## config.mk

```make
export PLATFORM = asap7
export DESIGN_NAME = ap_ctrl_stats_monitor
export DESIGN_NICKNAME = d
export VERILOG_FILES = /design/src/rtl/dfmon_pkg.sv /design/src/rtl/ap_chan_stats.sv /design/src/rtl/ap_ctrl_stats_monitor.sv
export SDC_FILE = /design/constraint.sdc
export NUM_CORES = 2
export LEC_CHECK = 0
export BUFFER_PORTS_ARGS = -buffer_cell BUFx2_ASAP7_75t_R
export CORE_MARGIN = 3
export CORE_UTILIZATION = 58
export CORNER = WC
export CTS_BUF_LIST = BUFx8_ASAP7_75t_R BUFx16f_ASAP7_75t_R
export CTS_CLUSTER_DIAMETER = 20
export CTS_CLUSTER_SIZE = 16
export DETAILED_ROUTE_END_ITERATION = 12
export GPL_TIMING_DRIVEN = 0
export PLACE_DENSITY_LB_ADDON = 0.3
export RECOVER_POWER = 25
export SYNTH_ARGS = -nofsm -noshare
export SYNTH_HDL_FRONTEND = slang
export SYNTH_SLANG_ARGS = --single-unit
```

## constraint.sdc

```tcl
# times in ps, capacitances in fF
create_clock -name clock -period 1280 [get_ports clock]
set_clock_uncertainty 15 [all_clocks]
set_input_delay 64 -clock clock [delete_from_list [all_inputs] [get_ports clock]]
set_output_delay 64 -clock clock [all_outputs]
set_load 0.5 [all_outputs]
```

## src/rtl/dfmon_pkg.sv

```systemverilog
// Shared definitions for the ap_ctrl handshake statistics monitor:
// read-select codes, channel state encoding, status-word layout and
// the saturating increment used by every statistic counter.
package dfmon_pkg;

  // Statistic selected by rd_sel
  localparam logic [2:0] SEL_TXN_COUNT     = 3'd0;
  localparam logic [2:0] SEL_LAST_LAT      = 3'd1;
  localparam logic [2:0] SEL_MIN_LAT       = 3'd2;
  localparam logic [2:0] SEL_MAX_LAT       = 3'd3;
  localparam logic [2:0] SEL_LAST_INTERVAL = 3'd4;
  localparam logic [2:0] SEL_STALL_CYCLES  = 3'd5;
  localparam logic [2:0] SEL_LOST_COUNT    = 3'd6;
  localparam logic [2:0] SEL_STATUS        = 3'd7;

  // Channel state as reported in the status word
  typedef enum logic [1:0] {
    CH_IDLE      = 2'd0,
    CH_BUSY      = 2'd1,
    CH_DONE_WAIT = 2'd2
  } ch_state_e;

  // Status word layout; occupancy sits above the flags
  localparam int ST_STATE_LSB = 0;
  localparam int ST_LOST_BIT  = 2;
  localparam int ST_OVF_BIT   = 3;
  localparam int ST_OCC_LSB   = 4;

  // Widest counter the saturating helper supports
  localparam int SAT_W = 64;

  // Increment that sticks at max_val instead of wrapping
  function automatic logic [SAT_W-1:0] sat_inc(input logic [SAT_W-1:0] val,
                                               input logic [SAT_W-1:0] max_val);
    return (val == max_val) ? val : val + SAT_W'(1);
  endfunction

endpackage

```

## src/rtl/ap_chan_stats.sv

```systemverilog
// Statistics for one ap_ctrl_hs channel: start detection, a FIFO of
// outstanding start timestamps, latency/interval/stall/lost counters and
// a combinational select of the requested statistic.
module ap_chan_stats
  import dfmon_pkg::*;
#(
  parameter int CNT_W = 32,
  parameter int DEPTH = 4
) (
  input  logic             clock,
  input  logic             reset,
  input  logic             en_i,
  input  logic             clear_i,
  input  logic [CNT_W-1:0] ts_i,
  input  logic             ap_start_i,
  input  logic             ap_ready_i,
  input  logic             ap_done_i,
  input  logic             ap_continue_i,
  input  logic [2:0]       rd_sel_i,
  output logic [CNT_W-1:0] sel_data_o
);

  localparam int AW  = $clog2(DEPTH);
  localparam int OW  = AW + 1;
  localparam int STW = (CNT_W > ST_OCC_LSB + OW) ? CNT_W : ST_OCC_LSB + OW;
  localparam logic [CNT_W-1:0] ALL_ONES = '1;
  localparam logic [OW-1:0]    DEPTH_C  = OW'(DEPTH);

  logic [CNT_W-1:0] mem [DEPTH];
  logic [AW-1:0]    wr_ptr_q, wr_ptr_d, rd_ptr_q, rd_ptr_d;
  logic [OW-1:0]    occ_q, occ_d;
  logic             pend_q, pend_d, first_q, first_d, lost_q, lost_d, ovf_q, ovf_d;
  logic [CNT_W-1:0] prev_ts_q, prev_ts_d, txn_q, txn_d, last_lat_q, last_lat_d;
  logic [CNT_W-1:0] min_lat_q, min_lat_d, max_lat_q, max_lat_d;
  logic [CNT_W-1:0] last_int_q, last_int_d, stall_q, stall_d, lost_cnt_q, lost_cnt_d;
  ch_state_e        state_q, state_d;

  logic             start_begin, done_hs, stall, empty, full;
  logic             pop, push, bypass, timed, lost_start, empty_done;
  logic [CNT_W-1:0] lat;
  logic [STW-1:0]   status;

  function automatic logic [CNT_W-1:0] inc(input logic [CNT_W-1:0] v);
    logic [SAT_W-1:0] r;
    r = sat_inc(SAT_W'(v), SAT_W'(ALL_ONES));
    return r[CNT_W-1:0];
  endfunction

  assign start_begin = ap_start_i & ~pend_q;
  assign done_hs     = ap_done_i & ap_continue_i;
  assign stall       = ap_done_i & ~ap_continue_i;
  assign empty       = (occ_q == '0);
  assign full        = (occ_q == DEPTH_C);
  // A start and done together on an empty FIFO time each other directly
  assign bypass      = start_begin & done_hs & empty;
  assign pop         = done_hs & ~empty;
  assign push        = start_begin & ~bypass & (~full | pop);
  assign timed       = pop | bypass;
  assign lost_start  = start_begin & full & ~pop;
  assign empty_done  = done_hs & empty & ~start_begin;
  assign lat         = bypass ? '0 : ts_i - mem[rd_ptr_q];

  // Next-state for FIFO pointers, start tracking and all statistics
  always_comb begin
    // NOTE: every _d takes its _q value first so no path leaves it unassigned (no latch).
    wr_ptr_d   = wr_ptr_q;
    rd_ptr_d   = rd_ptr_q;
    occ_d      = occ_q;
    pend_d     = pend_q;
    first_d    = first_q;
    prev_ts_d  = prev_ts_q;
    txn_d      = txn_q;
    last_lat_d = last_lat_q;
    min_lat_d  = min_lat_q;
    max_lat_d  = max_lat_q;
    last_int_d = last_int_q;
    stall_d    = stall_q;
    lost_cnt_d = lost_cnt_q;
    lost_d     = lost_q;
    ovf_d      = ovf_q;
    if (en_i) begin
      pend_d = ap_ready_i ? 1'b0 : (start_begin | pend_q);
      if (push) wr_ptr_d = wr_ptr_q + AW'(1);
      if (pop)  rd_ptr_d = rd_ptr_q + AW'(1);
      occ_d = occ_q + OW'(push) - OW'(pop);
      if (clear_i) begin
        // Clear beats any same-cycle statistic event; FIFO traffic still flows
        first_d    = 1'b1;
        txn_d      = '0;
        last_lat_d = '0;
        min_lat_d  = ALL_ONES;
        max_lat_d  = '0;
        last_int_d = '0;
        stall_d    = '0;
        lost_cnt_d = '0;
        lost_d     = 1'b0;
        ovf_d      = 1'b0;
      end else begin
        if (start_begin) begin
          if (!first_q) last_int_d = ts_i - prev_ts_q;
          first_d   = 1'b0;
          prev_ts_d = ts_i;
        end
        if (lost_start) begin
          lost_d     = 1'b1;
          lost_cnt_d = inc(lost_cnt_q);
          if (lost_cnt_q == ALL_ONES) ovf_d = 1'b1;
        end
        if (done_hs) begin
          txn_d = inc(txn_q);
          if (txn_q == ALL_ONES) ovf_d = 1'b1;
        end
        if (timed) begin
          last_lat_d = lat;
          if (lat < min_lat_q) min_lat_d = lat;
          if (lat > max_lat_q) max_lat_d = lat;
        end
        if (empty_done) lost_d = 1'b1;
        if (stall) begin
          stall_d = inc(stall_q);
          if (stall_q == ALL_ONES) ovf_d = 1'b1;
        end
      end
    end
  end

  // Channel state: a held-off done outranks outstanding work
  always_comb begin
    state_d = state_q;
    if (en_i) begin
      if (stall)              state_d = CH_DONE_WAIT;
      else if (occ_d != '0)   state_d = CH_BUSY;
      else                    state_d = CH_IDLE;
    end
  end

  // Control and statistic registers
  always_ff @(posedge clock) begin
    // NOTE: sequential state uses non-blocking assignments so every register samples pre-edge values.
    if (reset) begin
      wr_ptr_q   <= '0;
      rd_ptr_q   <= '0;
      occ_q      <= '0;
      pend_q     <= 1'b0;
      first_q    <= 1'b1;
      prev_ts_q  <= '0;
      txn_q      <= '0;
      last_lat_q <= '0;
      min_lat_q  <= ALL_ONES;
      max_lat_q  <= '0;
      last_int_q <= '0;
      stall_q    <= '0;
      lost_cnt_q <= '0;
      lost_q     <= 1'b0;
      ovf_q      <= 1'b0;
      state_q    <= CH_IDLE;
    end else begin
      wr_ptr_q   <= wr_ptr_d;
      rd_ptr_q   <= rd_ptr_d;
      occ_q      <= occ_d;
      pend_q     <= pend_d;
      first_q    <= first_d;
      prev_ts_q  <= prev_ts_d;
      txn_q      <= txn_d;
      last_lat_q <= last_lat_d;
      min_lat_q  <= min_lat_d;
      max_lat_q  <= max_lat_d;
      last_int_q <= last_int_d;
      stall_q    <= stall_d;
      lost_cnt_q <= lost_cnt_d;
      lost_q     <= lost_d;
      ovf_q      <= ovf_d;
      state_q    <= state_d;
    end
  end

  // Timestamp storage
  always_ff @(posedge clock) begin
    // NOTE: the FIFO array has no reset; the pointers and occupancy alone define which entries are valid.
    if (en_i && push) mem[wr_ptr_q] <= ts_i;
  end

  // Status word assembly and statistic select
  always_comb begin
    status = '0;
    status[ST_STATE_LSB +: 2]  = state_q;
    status[ST_LOST_BIT]        = lost_q;
    status[ST_OVF_BIT]         = ovf_q;
    status[ST_OCC_LSB +: OW]   = occ_q;
    sel_data_o = '0;
    case (rd_sel_i)
      SEL_TXN_COUNT:     sel_data_o = txn_q;
      SEL_LAST_LAT:      sel_data_o = last_lat_q;
      SEL_MIN_LAT:       sel_data_o = min_lat_q;
      SEL_MAX_LAT:       sel_data_o = max_lat_q;
      SEL_LAST_INTERVAL: sel_data_o = last_int_q;
      SEL_STALL_CYCLES:  sel_data_o = stall_q;
      SEL_LOST_COUNT:    sel_data_o = lost_cnt_q;
      SEL_STATUS:        sel_data_o = status[CNT_W-1:0];
      default:           sel_data_o = '0;
    endcase
  end

endmodule

```

## src/rtl/ap_ctrl_stats_monitor.sv

```systemverilog
// On-chip statistics monitor for NUM_CH ap_ctrl_hs handshakes: shared
// free-running timestamp, sticky freeze, per-channel statistic blocks
// and a registered read port.
module ap_ctrl_stats_monitor
  import dfmon_pkg::*;
#(
  parameter  int NUM_CH = 4,
  parameter  int CNT_W  = 32,
  parameter  int DEPTH  = 4,
  localparam int CH_W   = (NUM_CH > 1) ? $clog2(NUM_CH) : 1
) (
  input  logic              clock,
  input  logic              reset,
  input  logic              clear,
  input  logic              finish,
  input  logic [NUM_CH-1:0] ap_start,
  input  logic [NUM_CH-1:0] ap_ready,
  input  logic [NUM_CH-1:0] ap_done,
  input  logic [NUM_CH-1:0] ap_continue,
  input  logic [CH_W-1:0]   rd_ch,
  input  logic [2:0]        rd_sel,
  output logic [CNT_W-1:0]  rd_data,
  output logic              frozen
);

  logic [CNT_W-1:0] ts_q, ts_d, rd_data_q, rd_data_d;
  logic             frozen_q, frozen_d, run_en, clear_en;
  logic [CNT_W-1:0] ch_data [NUM_CH];

  assign run_en   = ~frozen_q;
  assign clear_en = clear & ~frozen_q;

  for (genvar gi = 0; gi < NUM_CH; gi++) begin : g_ch
    ap_chan_stats #(
      .CNT_W (CNT_W),
      .DEPTH (DEPTH)
    ) u_chan (
      .clock         (clock),
      .reset         (reset),
      .en_i          (run_en),
      .clear_i       (clear_en),
      .ts_i          (ts_q),
      .ap_start_i    (ap_start[gi]),
      .ap_ready_i    (ap_ready[gi]),
      .ap_done_i     (ap_done[gi]),
      .ap_continue_i (ap_continue[gi]),
      .rd_sel_i      (rd_sel),
      .sel_data_o    (ch_data[gi])
    );
  end

  // Timestamp advances and freeze latches unless already frozen
  always_comb begin
    ts_d     = frozen_q ? ts_q : ts_q + CNT_W'(1);
    frozen_d = frozen_q | finish;
  end

  // Channel read mux; channels past NUM_CH read as zero
  always_comb begin
    rd_data_d = '0;
    for (int i = 0; i < NUM_CH; i++) begin
      if (rd_ch == CH_W'(i)) rd_data_d = ch_data[i];
    end
  end

  // Timestamp, freeze flag and read-data registers
  always_ff @(posedge clock) begin
    if (reset) begin
      ts_q      <= '0;
      frozen_q  <= 1'b0;
      rd_data_q <= '0;
    end else begin
      ts_q      <= ts_d;
      frozen_q  <= frozen_d;
      rd_data_q <= rd_data_d;
    end
  end

  assign rd_data = rd_data_q;
  assign frozen  = frozen_q;

endmodule

```

## asap7_excerpts/config.mk

```make
# Some lines of asap7/config.mk
# The design's config.mk overrides what is set with ?=.
export DONT_USE_CELLS          = *x1p*_ASAP7* *xp*_ASAP7*
export DONT_USE_CELLS          += SDF* ICG*
export PLACE_DENSITY ?= 0.60
export MIN_ROUTING_LAYER       ?= M2
export MIN_CLK_ROUTING_LAYER   ?= M4
export MAX_ROUTING_LAYER       ?= M7
```

## asap7_excerpts/tech.lef

```lef
# Some lines of asap7/lef/asap7_tech_1x_201209.lef
LAYER M1
  TYPE ROUTING ;
  DIRECTION VERTICAL ;
  PITCH 0.036 ;
  WIDTH 0.018 ;
END M1
LAYER M2
  TYPE ROUTING ;
  DIRECTION HORIZONTAL ;
  WIDTH 0.018 ;
  PITCH 0.045 0.036 ;
END M2
LAYER M3
  TYPE ROUTING ;
  DIRECTION VERTICAL ;
  PITCH 0.036 ;
  WIDTH 0.018 ;
END M3
LAYER M4
  TYPE ROUTING ;
  DIRECTION HORIZONTAL ;
  PITCH 0.048 ;
  WIDTH 0.024 ;
END M4
LAYER M5
  TYPE ROUTING ;
  DIRECTION VERTICAL ;
  PITCH 0.048 ;
  WIDTH 0.024 ;
END M5
LAYER M6
  TYPE ROUTING ;
  DIRECTION HORIZONTAL ;
  PITCH 0.064 ;
  WIDTH 0.032 ;
END M6
LAYER M7
  TYPE ROUTING ;
  DIRECTION VERTICAL ;
  PITCH 0.064 ;
  WIDTH 0.032 ;
  TYPE ROUTING ;
  DIRECTION VERTICAL ;
END M7
# Some lines of asap7/lef/asap7sc7p5t_28_R_1x_220121a.lef
SITE asap7sc7p5t
  CLASS CORE ;
  SIZE 0.054 BY 0.270 ;
END asap7sc7p5t
```

## asap7_excerpts/setRC.tcl

```tcl
# Some lines of asap7/setRC.tcl
# kohm/um and fF/um, for estimates until the routed wires are extracted.
set_layer_rc -layer M2 -resistance 4.62311E-02 -capacitance 1.84542E-01
set_layer_rc -layer M3 -resistance 3.63251E-02 -capacitance 1.53955E-01
set_layer_rc -layer M4 -resistance 2.03083E-02 -capacitance 1.89434E-01
set_layer_rc -layer M5 -resistance 1.93005E-02 -capacitance 1.71593E-01
set_layer_rc -layer M6 -resistance 1.18619E-02 -capacitance 1.76146E-01
set_layer_rc -layer M7 -resistance 1.25311E-02 -capacitance 1.47030E-01
set_wire_rc -signal -resistance 3.23151E-02 -capacitance 1.73323E-01
set_wire_rc -clock -resistance 5.13971E-02 -capacitance 1.44549E-01
```

## asap7_excerpts/cells.lib

```liberty
/* An excerpt, not the whole library; the values are those that the flow read. It holds, for a
   selection of cell families, the type with the most total area after synthesis. It also covers
   part of the worst setup path after layout. Delay tables are given for some arcs of that path, cut
   to the rows and columns near its slews and loads. Where several tables fit an arc's edges, the
   slowest sets its delay; tables that set no delay on this path are left out. Further tables are
   examples, with their first few index points only. Units and nominal conditions, the same in each
   file, are given once. Everything else is left out. */
/* asap7/lib/NLDM/asap7sc7p5t_AO_RVT_SS_nldm_211120.lib.gz */
library (asap7sc7p5t_AO_RVT_SS_nldm_211120) {
  delay_model : table_lookup;
  capacitive_load_unit (1,ff);
  leakage_power_unit : "1pW";
  time_unit : "1ps";
  voltage_unit : "1V";
  input_threshold_pct_fall : 50;
  input_threshold_pct_rise : 50;
  nom_temperature : 100;
  nom_voltage : 0.63;
  output_threshold_pct_fall : 50;
  output_threshold_pct_rise : 50;
  slew_lower_threshold_pct_fall : 10;
  slew_lower_threshold_pct_rise : 10;
  slew_upper_threshold_pct_fall : 90;
  slew_upper_threshold_pct_rise : 90;
  operating_conditions (PVT_0P63V_100C) {
    process : 1;
    temperature : 100;
    voltage : 0.63;
  }
  lu_table_template (delay_template_7x7_x1) {
    variable_1 : input_net_transition;
    variable_2 : total_output_net_capacitance;
  }
  cell (AO221x1_ASAP7_75t_R) {
    area : 0.1458;
    pin (Y) {
      direction : output;
      function : "(A1 * A2) + (B1 * B2) + (C)";
      max_capacitance : 46.08;
      timing () {
        related_pin : "A2";
        timing_sense : positive_unate;
        timing_type : combinational;
        when : "(A1 * B1 * !B2 * !C)";
        cell_fall (delay_template_7x7_x1) {
          index_1 ("10, 20, 40");
          index_2 ("0.72, 1.44, 2.88");
          values ( \
            "45.8792, 51.4081, 60.4842", \
            "48.1024, 53.6493, 62.7112", \
            "52.0013, 57.5661, 66.5606" \
          );
        }
      }
    }
    pin (A1) {
      direction : input;
      capacitance : 0.437155;
      rise_capacitance : 0.434319;
      fall_capacitance : 0.437155;
    }
    pin (A2) {
      direction : input;
      capacitance : 0.404668;
      rise_capacitance : 0.403759;
      fall_capacitance : 0.404668;
    }
    pin (B1) {
      direction : input;
      capacitance : 0.483656;
      rise_capacitance : 0.483545;
      fall_capacitance : 0.483656;
    }
    pin (B2) {
      direction : input;
      capacitance : 0.451061;
      rise_capacitance : 0.451061;
      fall_capacitance : 0.44697;
    }
    pin (C) {
      direction : input;
      capacitance : 0.447895;
      rise_capacitance : 0.443705;
      fall_capacitance : 0.447895;
    }
  }
}
/* asap7/lib/NLDM/asap7sc7p5t_INVBUF_RVT_SS_nldm_220122.lib.gz */
library (asap7sc7p5t_INVBUF_RVT_SS_nldm_211120) {
  lu_table_template (delay_template_7x7_x1) {
    variable_1 : input_net_transition;
    variable_2 : total_output_net_capacitance;
  }
  cell (BUFx6f_ASAP7_75t_R) {
    area : 0.1458;
    pin (Y) {
      direction : output;
      function : "A";
      max_capacitance : 184.32;
      timing () {
        related_pin : "A";
        timing_sense : positive_unate;
        timing_type : combinational;
        cell_fall (delay_template_7x7_x1) {
          index_1 ("10, 20, 40, 80");
          index_2 ("11.52, 23.04");
          values ( \
            "34.2268, 44.2316", \
            "37.8381, 47.8333", \
            "44.7122, 54.6717", \
            "55.4354, 65.6246" \
          );
        }
      }
    }
    pin (A) {
      direction : input;
      capacitance : 1.11924;
      rise_capacitance : 1.11924;
      fall_capacitance : 1.11802;
    }
  }
}
/* asap7/lib/NLDM/asap7sc7p5t_OA_RVT_SS_nldm_211120.lib.gz */
library (asap7sc7p5t_OA_RVT_SS_nldm_211120) {
  cell (OA21x2_ASAP7_75t_R) {
    area : 0.10206;
    leakage_power () {
      value : 2495.68;
    }
    pin (Y) {
      direction : output;
      function : "(A1 * B) + (A2 * B)";
      max_capacitance : 92.16;
    }
    pin (A1) {
      direction : input;
      capacitance : 0.513005;
      rise_capacitance : 0.508331;
      fall_capacitance : 0.513005;
    }
    pin (A2) {
      direction : input;
      capacitance : 0.542924;
      rise_capacitance : 0.542924;
      fall_capacitance : 0.542145;
    }
    pin (B) {
      direction : input;
      capacitance : 0.531608;
      rise_capacitance : 0.531608;
      fall_capacitance : 0.525547;
    }
  }
}
/* asap7/lib/NLDM/asap7sc7p5t_SEQ_RVT_SS_nldm_220123.lib */
library (asap7sc7p5t_SEQ_RVT_SS_nldm_220123) {
  lu_table_template (delay_template_7x7) {
    variable_1 : input_net_transition;
    variable_2 : total_output_net_capacitance;
  }
  power_lut_template (passive_power_template_7x1) {
    variable_1 : input_transition_time;
  }
  cell (DFFHQNx1_ASAP7_75t_R) {
    area : 0.2916;
    leakage_power () {
      value : 3148.24;
    }
    pin (QN) {
      direction : output;
      function : "IQN";
      max_capacitance : 46.08;
      timing () {
        related_pin : "CLK";
        timing_sense : non_unate;
        timing_type : rising_edge;
        cell_rise (delay_template_7x7) {
          index_1 ("20, 40, 80");
          index_2 ("2.88, 5.76");
          values ( \
            "94.5251, 115.641", \
            "101.323, 122.435", \
            "111.686, 132.8" \
          );
        }
      }
    }
    pin (CLK) {
      direction : input;
      capacitance : 0.446638;
      rise_capacitance : 0.446567;
      fall_capacitance : 0.446638;
      internal_power () {
        when : "(!D * !QN)";
        fall_power (passive_power_template_7x1) {
          index_1 ("5, 10");
          values ( \
            "0.451302, 0.449199" \
          );
        }
      }
    }
    pin (D) {
      direction : input;
      capacitance : 0.524726;
      rise_capacitance : 0.524726;
      fall_capacitance : 0.518657;
    }
    ff (IQN,IQNN) {
      clocked_on : "CLK";
      next_state : "!D";
    }
  }
}
/* asap7/lib/NLDM/asap7sc7p5t_SIMPLE_RVT_SS_nldm_211120.lib.gz */
library (asap7sc7p5t_SIMPLE_RVT_SS_nldm_211120) {
  lu_table_template (delay_template_7x7_x1) {
    variable_1 : input_net_transition;
    variable_2 : total_output_net_capacitance;
  }
  cell (AND5x1_ASAP7_75t_R) {
    area : 0.11664;
    pin (Y) {
      direction : output;
      function : "(A * B * C * D * E)";
      max_capacitance : 368.64;
      timing () {
        related_pin : "E";
        timing_sense : positive_unate;
        timing_type : combinational;
        cell_rise (delay_template_7x7_x1) {
          index_1 ("10, 20");
          index_2 ("5.76, 11.52");
          values ( \
            "92.8957, 130.662", \
            "94.8604, 132.645" \
          );
        }
      }
    }
    pin (A) {
      direction : input;
      capacitance : 0.481024;
      rise_capacitance : 0.479277;
      fall_capacitance : 0.481024;
    }
    pin (B) {
      direction : input;
      capacitance : 0.433086;
      rise_capacitance : 0.433086;
      fall_capacitance : 0.423627;
    }
    pin (C) {
      direction : input;
      capacitance : 0.431762;
      rise_capacitance : 0.431762;
      fall_capacitance : 0.420615;
    }
    pin (D) {
      direction : input;
      capacitance : 0.431474;
      rise_capacitance : 0.431474;
      fall_capacitance : 0.420947;
    }
    pin (E) {
      direction : input;
      capacitance : 0.469494;
      rise_capacitance : 0.469494;
      fall_capacitance : 0.456673;
    }
  }
  cell (NAND2x1_ASAP7_75t_R) {
    area : 0.08748;
    leakage_power () {
      value : 1019.9;
    }
    pin (Y) {
      direction : output;
      function : "(!A) + (!B)";
      max_capacitance : 46.08;
    }
    pin (A) {
      direction : input;
      capacitance : 0.924899;
      rise_capacitance : 0.924899;
      fall_capacitance : 0.89242;
    }
    pin (B) {
      direction : input;
      capacitance : 0.924444;
      rise_capacitance : 0.924352;
      fall_capacitance : 0.924444;
    }
  }
  cell (NAND2x2_ASAP7_75t_R) {
    area : 0.1458;
    pin (Y) {
      direction : output;
      function : "(!A) + (!B)";
      max_capacitance : 92.16;
      timing () {
        related_pin : "A";
        timing_sense : negative_unate;
        timing_type : combinational;
        cell_rise (delay_template_7x7_x1) {
          index_1 ("20, 40, 80");
          index_2 ("1.44, 2.88, 5.76");
          values ( \
            "20.1572, 24.9434, 34.3372", \
            "26.9107, 32.4294, 42.0363", \
            "36.1558, 43.7543, 56.1302" \
          );
        }
      }
    }
    pin (A) {
      direction : input;
      capacitance : 1.79122;
      rise_capacitance : 1.79122;
      fall_capacitance : 1.73033;
    }
    pin (B) {
      direction : input;
      capacitance : 1.91095;
      rise_capacitance : 1.91095;
      fall_capacitance : 1.90864;
    }
  }
  cell (XNOR2x2_ASAP7_75t_R) {
    area : 0.16038;
    pin (Y) {
      direction : output;
      function : "(A * B) + (!A * !B)";
      max_capacitance : 92.16;
      timing () {
        related_pin : "A";
        timing_sense : negative_unate;
        timing_type : combinational;
        when : "!B";
        cell_fall (delay_template_7x7_x1) {
          index_1 ("20, 40, 80");
          index_2 ("1.44, 2.88, 5.76");
          values ( \
            "55.9613, 61.532, 70.52", \
            "62.1239, 67.681, 76.6786", \
            "70.9354, 76.5282, 85.5282" \
          );
        }
      }
    }
    pin (A) {
      direction : input;
      capacitance : 0.902191;
      rise_capacitance : 0.901377;
      fall_capacitance : 0.902191;
    }
    pin (B) {
      direction : input;
      capacitance : 0.858791;
      rise_capacitance : 0.858791;
      fall_capacitance : 0.773648;
    }
  }
}
```

The excerpt's cells in the synthesized netlist
Cells by type
  DFFHQNx1: count 1661, area of all instances 484.348 sq um
  NAND2x1: count 1341, area of all instances 117.311 sq um
  OA21x2: count 956, area of all instances 97.569 sq um
  XNOR2x2: count 395, area of all instances 63.350 sq um
  AO221x1: count 62, area of all instances 9.040 sq um
  AND5x1: count 36, area of all instances 4.199 sq um
  BUFx6f: count 21, area of all instances 3.062 sq um
  NAND2x2: count 3, area of all instances 0.437 sq um
  other types (46): count 7775, area of all instances 780.730 sq um
  all cells: count 12250, area of all instances 1560.045 sq um

Slew, load and delay along the final worst setup path
Loads are pin plus wire capacitance. Wire resistance can move a delay away from a plain table lookup.
Start of the path
  kind: register to register
  clock arrival at the launching flip-flop: 144.0 ps
Arcs
  DFFHQNx1: timing arc CLK->QN, transitions rise->rise, wire delay to the input 0.0 ps, slew at the input 21.3 ps, load capacitance 4.49 fF, cell delay 106.2 ps
  INVx2: timing arc A->Y, transitions rise->fall, wire delay to the input 1.5 ps, slew at the input 83.9 ps, load capacitance 2.23 fF, cell delay 27.9 ps
  BUFx6f: timing arc A->Y, transitions fall->fall, wire delay to the input 0.2 ps, slew at the input 30.7 ps, load capacitance 16.04 fF, cell delay 44.3 ps
  OA211x2: timing arc C->Y, transitions fall->fall, wire delay to the input 3.4 ps, slew at the input 37.9 ps, load capacitance 3.12 fF, cell delay 73.7 ps
  OAI21x1: timing arc A2->Y, transitions fall->rise, wire delay to the input 1.0 ps, slew at the input 33.5 ps, load capacitance 2.30 fF, cell delay 32.3 ps
  INVx2: timing arc A->Y, transitions rise->fall, wire delay to the input 0.3 ps, slew at the input 47.0 ps, load capacitance 2.60 fF, cell delay 23.0 ps
  FAx1: timing arc A->CON, transitions fall->rise, wire delay to the input 0.2 ps, slew at the input 24.4 ps, load capacitance 0.69 fF, cell delay 34.6 ps
  BUFx3: timing arc A->Y, transitions rise->rise, wire delay to the input 0.0 ps, slew at the input 56.9 ps, load capacitance 3.81 fF, cell delay 43.9 ps
  NOR2x1: timing arc B->Y, transitions rise->fall, wire delay to the input 0.2 ps, slew at the input 25.9 ps, load capacitance 1.48 fF, cell delay 21.3 ps
  AO221x1: timing arc A2->Y, transitions fall->fall, wire delay to the input 0.2 ps, slew at the input 38.7 ps, load capacitance 0.95 fF, cell delay 53.5 ps
  AO32x1: timing arc A1->Y, transitions fall->fall, wire delay to the input 0.1 ps, slew at the input 22.6 ps, load capacitance 3.39 fF, cell delay 60.6 ps
  OR4x1: timing arc B->Y, transitions fall->fall, wire delay to the input 1.0 ps, slew at the input 46.9 ps, load capacitance 1.97 fF, cell delay 71.6 ps
  AO31x2: timing arc A2->Y, transitions fall->fall, wire delay to the input 0.2 ps, slew at the input 36.7 ps, load capacitance 3.88 fF, cell delay 43.1 ps
  OAI21x1: timing arc A1->Y, transitions fall->rise, wire delay to the input 0.9 ps, slew at the input 27.6 ps, load capacitance 5.31 fF, cell delay 50.7 ps
  AOI221x1: timing arc B1->Y, transitions rise->fall, wire delay to the input 1.3 ps, slew at the input 88.9 ps, load capacitance 1.84 fF, cell delay 54.9 ps
  NAND2x2: timing arc A->Y, transitions fall->rise, wire delay to the input 0.2 ps, slew at the input 62.7 ps, load capacitance 3.83 fF, cell delay 42.1 ps
  XNOR2x2: timing arc A->Y, transitions rise->fall, wire delay to the input 1.6 ps, slew at the input 49.1 ps, load capacitance 0.67 fF, cell delay 61.1 ps
  OR4x1: timing arc B->Y, transitions fall->fall, wire delay to the input 0.1 ps, slew at the input 16.6 ps, load capacitance 1.72 fF, cell delay 63.9 ps
  OR4x1: timing arc A->Y, transitions fall->fall, wire delay to the input 0.2 ps, slew at the input 33.3 ps, load capacitance 1.66 fF, cell delay 63.4 ps
  OA221x2: timing arc A2->Y, transitions fall->fall, wire delay to the input 0.2 ps, slew at the input 32.6 ps, load capacitance 0.67 fF, cell delay 58.7 ps
  AO21x2: timing arc A1->Y, transitions fall->fall, wire delay to the input 0.1 ps, slew at the input 17.5 ps, load capacitance 3.42 fF, cell delay 47.1 ps
  NAND2x2: timing arc B->Y, transitions fall->rise, wire delay to the input 0.5 ps, slew at the input 28.2 ps, load capacitance 8.07 fF, cell delay 41.7 ps
  BUFx3: timing arc A->Y, transitions rise->rise, wire delay to the input 0.3 ps, slew at the input 87.6 ps, load capacitance 1.36 fF, cell delay 44.6 ps
  AND5x1: timing arc E->Y, transitions rise->rise, wire delay to the input 0.1 ps, slew at the input 16.3 ps, load capacitance 0.84 fF, cell delay 61.8 ps
  AO21x1: timing arc B->Y, transitions rise->rise, wire delay to the input 0.1 ps, slew at the input 29.0 ps, load capacitance 0.72 fF, cell delay 27.5 ps
At the end point
  arrival: 1411.3 ps
  required time: 1385.4 ps
  slack: -25.9 ps

==> flow_summary.yaml <==
grt:
  grt_pass1_vias: 109000
  grt_max_degree: 20
  grt_use_total_pct: 20.0
  overflow: 0
  grt_pass1_wl_um: 78800
placement:
  place_congestion: 0.838
  pre_cts_ws_ps: -204
  placed_cells: 12900
  placed_area_sq_um: 1580
  port_buffers: 54
  hpwl_um: 48200
setup_path:
  cp_top_family: "compound AO/OA/AOI/OAI gates"
  path_max_fanout: 19
  crit_path_max_incr_delay_ps: 106
  cp_num_buf_inv: 5
  crit_top_cell: "OR4x1"
  slowest_stage: "DFFHQNx1"
  crit_path_cell_trace: "INVx2, BUFx6f, OA211x2, OAI21x1, INVx2, FAx1, BUFx3, NOR2x1, AO221x1, AO32x1, OR4x1, AO31x2, OAI21x1, AOI221x1, NAND2x2, XNOR2x2, OR4x1, OR4x1, OA221x2, AO21x2, NAND2x2, BUFx3, AND5x1, AO21x1"
  r2r_slack_ps: -26
  required_ps: 1385
  cp-start-kind: "flip-flop"
  critical_path_arrival_ps: 1411
  crit_path_end_kind: "flip-flop"
  worstSetupPathType: "flip-flop to flip-flop"
clock_network:
  numCtsBuffers: 114
  clockRootBuffer: "BUFx16f"
  cts.sinks: 1661
  ctsHtreeMaxLevel: 3
  clk_pin_slew_worst_paths_ps: 21
  clk_latency_ps: 152
  cts_tree: "built"
  clockBufferDepth: 3
routing:
  avgRoutedWirePerCell_um: 4.53
  vias_per_cell: 10.4
  drc: 0
  vias: 136000
  dr.first_iter.drc_count: 4664
  first_pass_iters: 8
  drt_wl_total_um: 59500
  ant_nets: 0
synthesis:
  async_flop_share_pct: 0
  syn-instance-count: 12300
  synth_ff_type: "DFFHQNx1"
  synth_area_sq_um: 1560
  yosys_warnings: 1
  yosysUniqueCellTypes: 54
  synth-seq-cells: 1661
  seq_area_frac_synth_pct: 31.0
  syn_avg_cell_area_sq_um: 0.127
  syn_nets: 12300
sta:
  tightestPinTransition_ps: 276
  rsz0062_at_grt: "true"
  slew_violations: 0
  timing.final.crit_share_pct: 102
  final-hold-violation-count: 0
  clock.fmax_ghz: 0.766
  setup_violations: 68
  post-route-min-period_ps: 1306
  slew_headroom_pct: 13.8
  finalWorstSetupSlack_ps: -25.9
power:
  powerDensity_nw_per_um2: 3020
  peakVddDrop_v: 0.00196
  power.leakage_uw: 20.9
die:
  core_sq_um: 2670
  fp.dieH_um: 57.9
  fp.dieArea_sq_um: 3350
  dieWidth_um: 57.9
  initial_core_util_pct: 58.4
  ios: 58
  rows: 191
finish:
  diodes: 0
  drive_above_1_share_pct: 41.1
  fin_cells: 13100
  fillers: 13500
  stdcell_area_sq_um: 1630
  areaGrowthSynthToFinish_pct: 4.75
  final_util_pct: 61.2
  multi_input_area_sq_um: 966
  fin_nets: 12600
  regArea_sq_um: 484
worst_hold_path:
  hold_path_class: "input pin to flip-flop"
flow_run:
  cap_violations: 0
outcome:
  status: "finished, violations left"
  violations: "setup timing"
==> kinds of logic after synthesis <==
| kind of cell | count (synthesis) | share of synthesized area [%] |
|---|---|---|
| AO/OA/AOI/OAI | 3580 | 27.6 |
| AND/OR/NAND/NOR | 4550 | 26.8 |
| adder cells (fa/ha/maj) | 203 | 1.78 |
| buffers and inverters | 1708 | 7.10 |
| XOR/XNOR | 548 | 5.64 |
| flip-flops | 1661 | 31.0 |
==> metal layers <==
layer	vias up	global-route usage, %	routed length, um
M1	44000	-	-
M3	17000	36.5	25200
M6	105	0.0640	281
M7	-	0.887	342
M2	71800	42.8	17300
M5	440	8.19	4330
M4	3026	10.3	12000
==> state kept, by name, summed over array words and instances (netlist names), 4 cells and up, named ones only <==
signal	flops
g_ch.u_chan.max_lat_q	128
g_ch.u_chan.rd_ptr_q	8
g_ch.u_chan.first_q	4
g_ch.u_chan.occ_q	12
g_ch.u_chan.ovf_q	4
g_ch.u_chan.lost_q	4
g_ch.u_chan.min_lat_q	128
g_ch.u_chan.prev_ts_q	128
g_ch.u_chan.last_lat_q	128
ts_q	32
g_ch.u_chan.pend_q	4
g_ch.u_chan.state_q	8
g_ch.u_chan.mem	512
g_ch.u_chan.txn_q	128
g_ch.u_chan.last_int_q	128
g_ch.u_chan.wr_ptr_q	8
g_ch.u_chan.stall_q	128
rd_data	32
g_ch.u_chan.lost_cnt_q	128
==> layout make-up <==
class / count / area share (%)
Timing Repair Buffer: 195 / 0.930
Multi-Input combinational cell: 8881 / 59.1
Tap cell: 575 / 1.03
Sequential cell: 1661 / 29.6
Clock buffer: 116 / 2.27
Inverter: 617 / 1.66
Clock inverter: 9 / 0.153
Buffer: 1083 / 5.22
==> through the flow <==
stage | hold slack [ps] | total power, uW | TNS, ps
final | 22.8 | 4930 | -526
after global routing | 15.2 | 4980 | -753
after CTS | 1.53 | 4820 | -0.502
after detailed placement | 67.5 | 3900 | -23019
after global placement | 66.1 | 3870 | -21058
after floorplan | 58.1 | 3530 | 0
==> cells in the mapped netlist (58+ instances only) <==
cell type	n	area, sq um
AND3x1	595	52.1
OA21x2	956	97.6
BUFx2	993	72.4
AND2x2	574	50.2
XOR2x2	149	23.9
NOR3x1	110	17.6
OA222x2	65	11.4
NOR2x1	288	25.2
OR5x1	86	10.0
OAI21x1	216	25.2
AND4x1	145	14.8
OA22x2	210	30.6
AOI211x1	80	14.0
OAI22x1	289	42.1
AO21x1	617	54.0
AO221x1	62	9.04
OR3x1	729	63.8
OR4x1	214	21.8
OA211x2	620	72.3
DFFHQNx1	1661	484
OR2x2	387	33.9
AOI21x1	134	15.6
XNOR2x2	395	63.4
MAJx2	188	24.7
BUFx3	58	5.07
NAND2x1	1341	117
INVx1	611	26.7
==> layout by cell type (no fill, tap or decap), drive strengths merged, types with 216 or more instances in the layout <==
master	Yosys	routed
INV	617	622
AND3	595	595
OA211	620	620
NOR2	289	289
AND2	575	575
NAND2	1344	1344
OAI21	216	216
OA21	956	956
OAI22	289	289
OR2	387	387
DFFHQN	1661	1661
XNOR2	399	399
BUF	1091	1394
AO21	629	629
OR3	730	730
==> worst paths after layout <==
check,start,to,cells past startpoint
worst min-delay path,ap_start[1],g_ch[1].u_chan.pend_q,6
worst max-delay path,flip-flop,g_ch[3].u_chan.max_lat_q[21],24
worst min register to register,g_ch[3].u_chan.mem[1][31],g_ch[3].u_chan.mem[1][31],1
worst max register to register,flip-flop,g_ch[3].u_chan.max_lat_q[21],24
==> worst register-to-register path, stage by stage (launching register included) <==
cell and delay, ps:
DFFHQNx1 106, INVx2 29, BUFx6f 44, OA211x2 77, OAI21x1 33, INVx2 23, FAx1 35, BUFx3 44
NOR2x1 22, AO221x1 54, AO32x1 61, OR4x1 73, AO31x2 43, OAI21x1 52, AOI221x1 56, NAND2x2 42
XNOR2x2 63, OR4x1 64, OR4x1 64, OA221x2 59, AO21x2 47, NAND2x2 42, BUFx3 45, AND5x1 62
AO21x1 28
==> power breakdown <==
group / switching [uW] / leakage [uW] / internal, uW / total [uW]
combinational: 1140 / 15.4 / 1050 / 2210
sequential: 187 / 4.65 / 1580 / 1770
clock: 456 / 0.851 / 493 / 949
total: 1780 / 20.9 / 3130 / 4930
==> timing repair <==
item / 4_1_cts / 5_1_grt
gates resized for setup: 58 / 66
setup buffers: 54 / 54
endpoints found under the hold margin: 26 / 0
setup endpoints to repair: 269 / 247
hold buffers: 28 / 0
gates cloned: 3 / 2
pin swaps: 26 / 46
(Power assumes the default switching activity.)
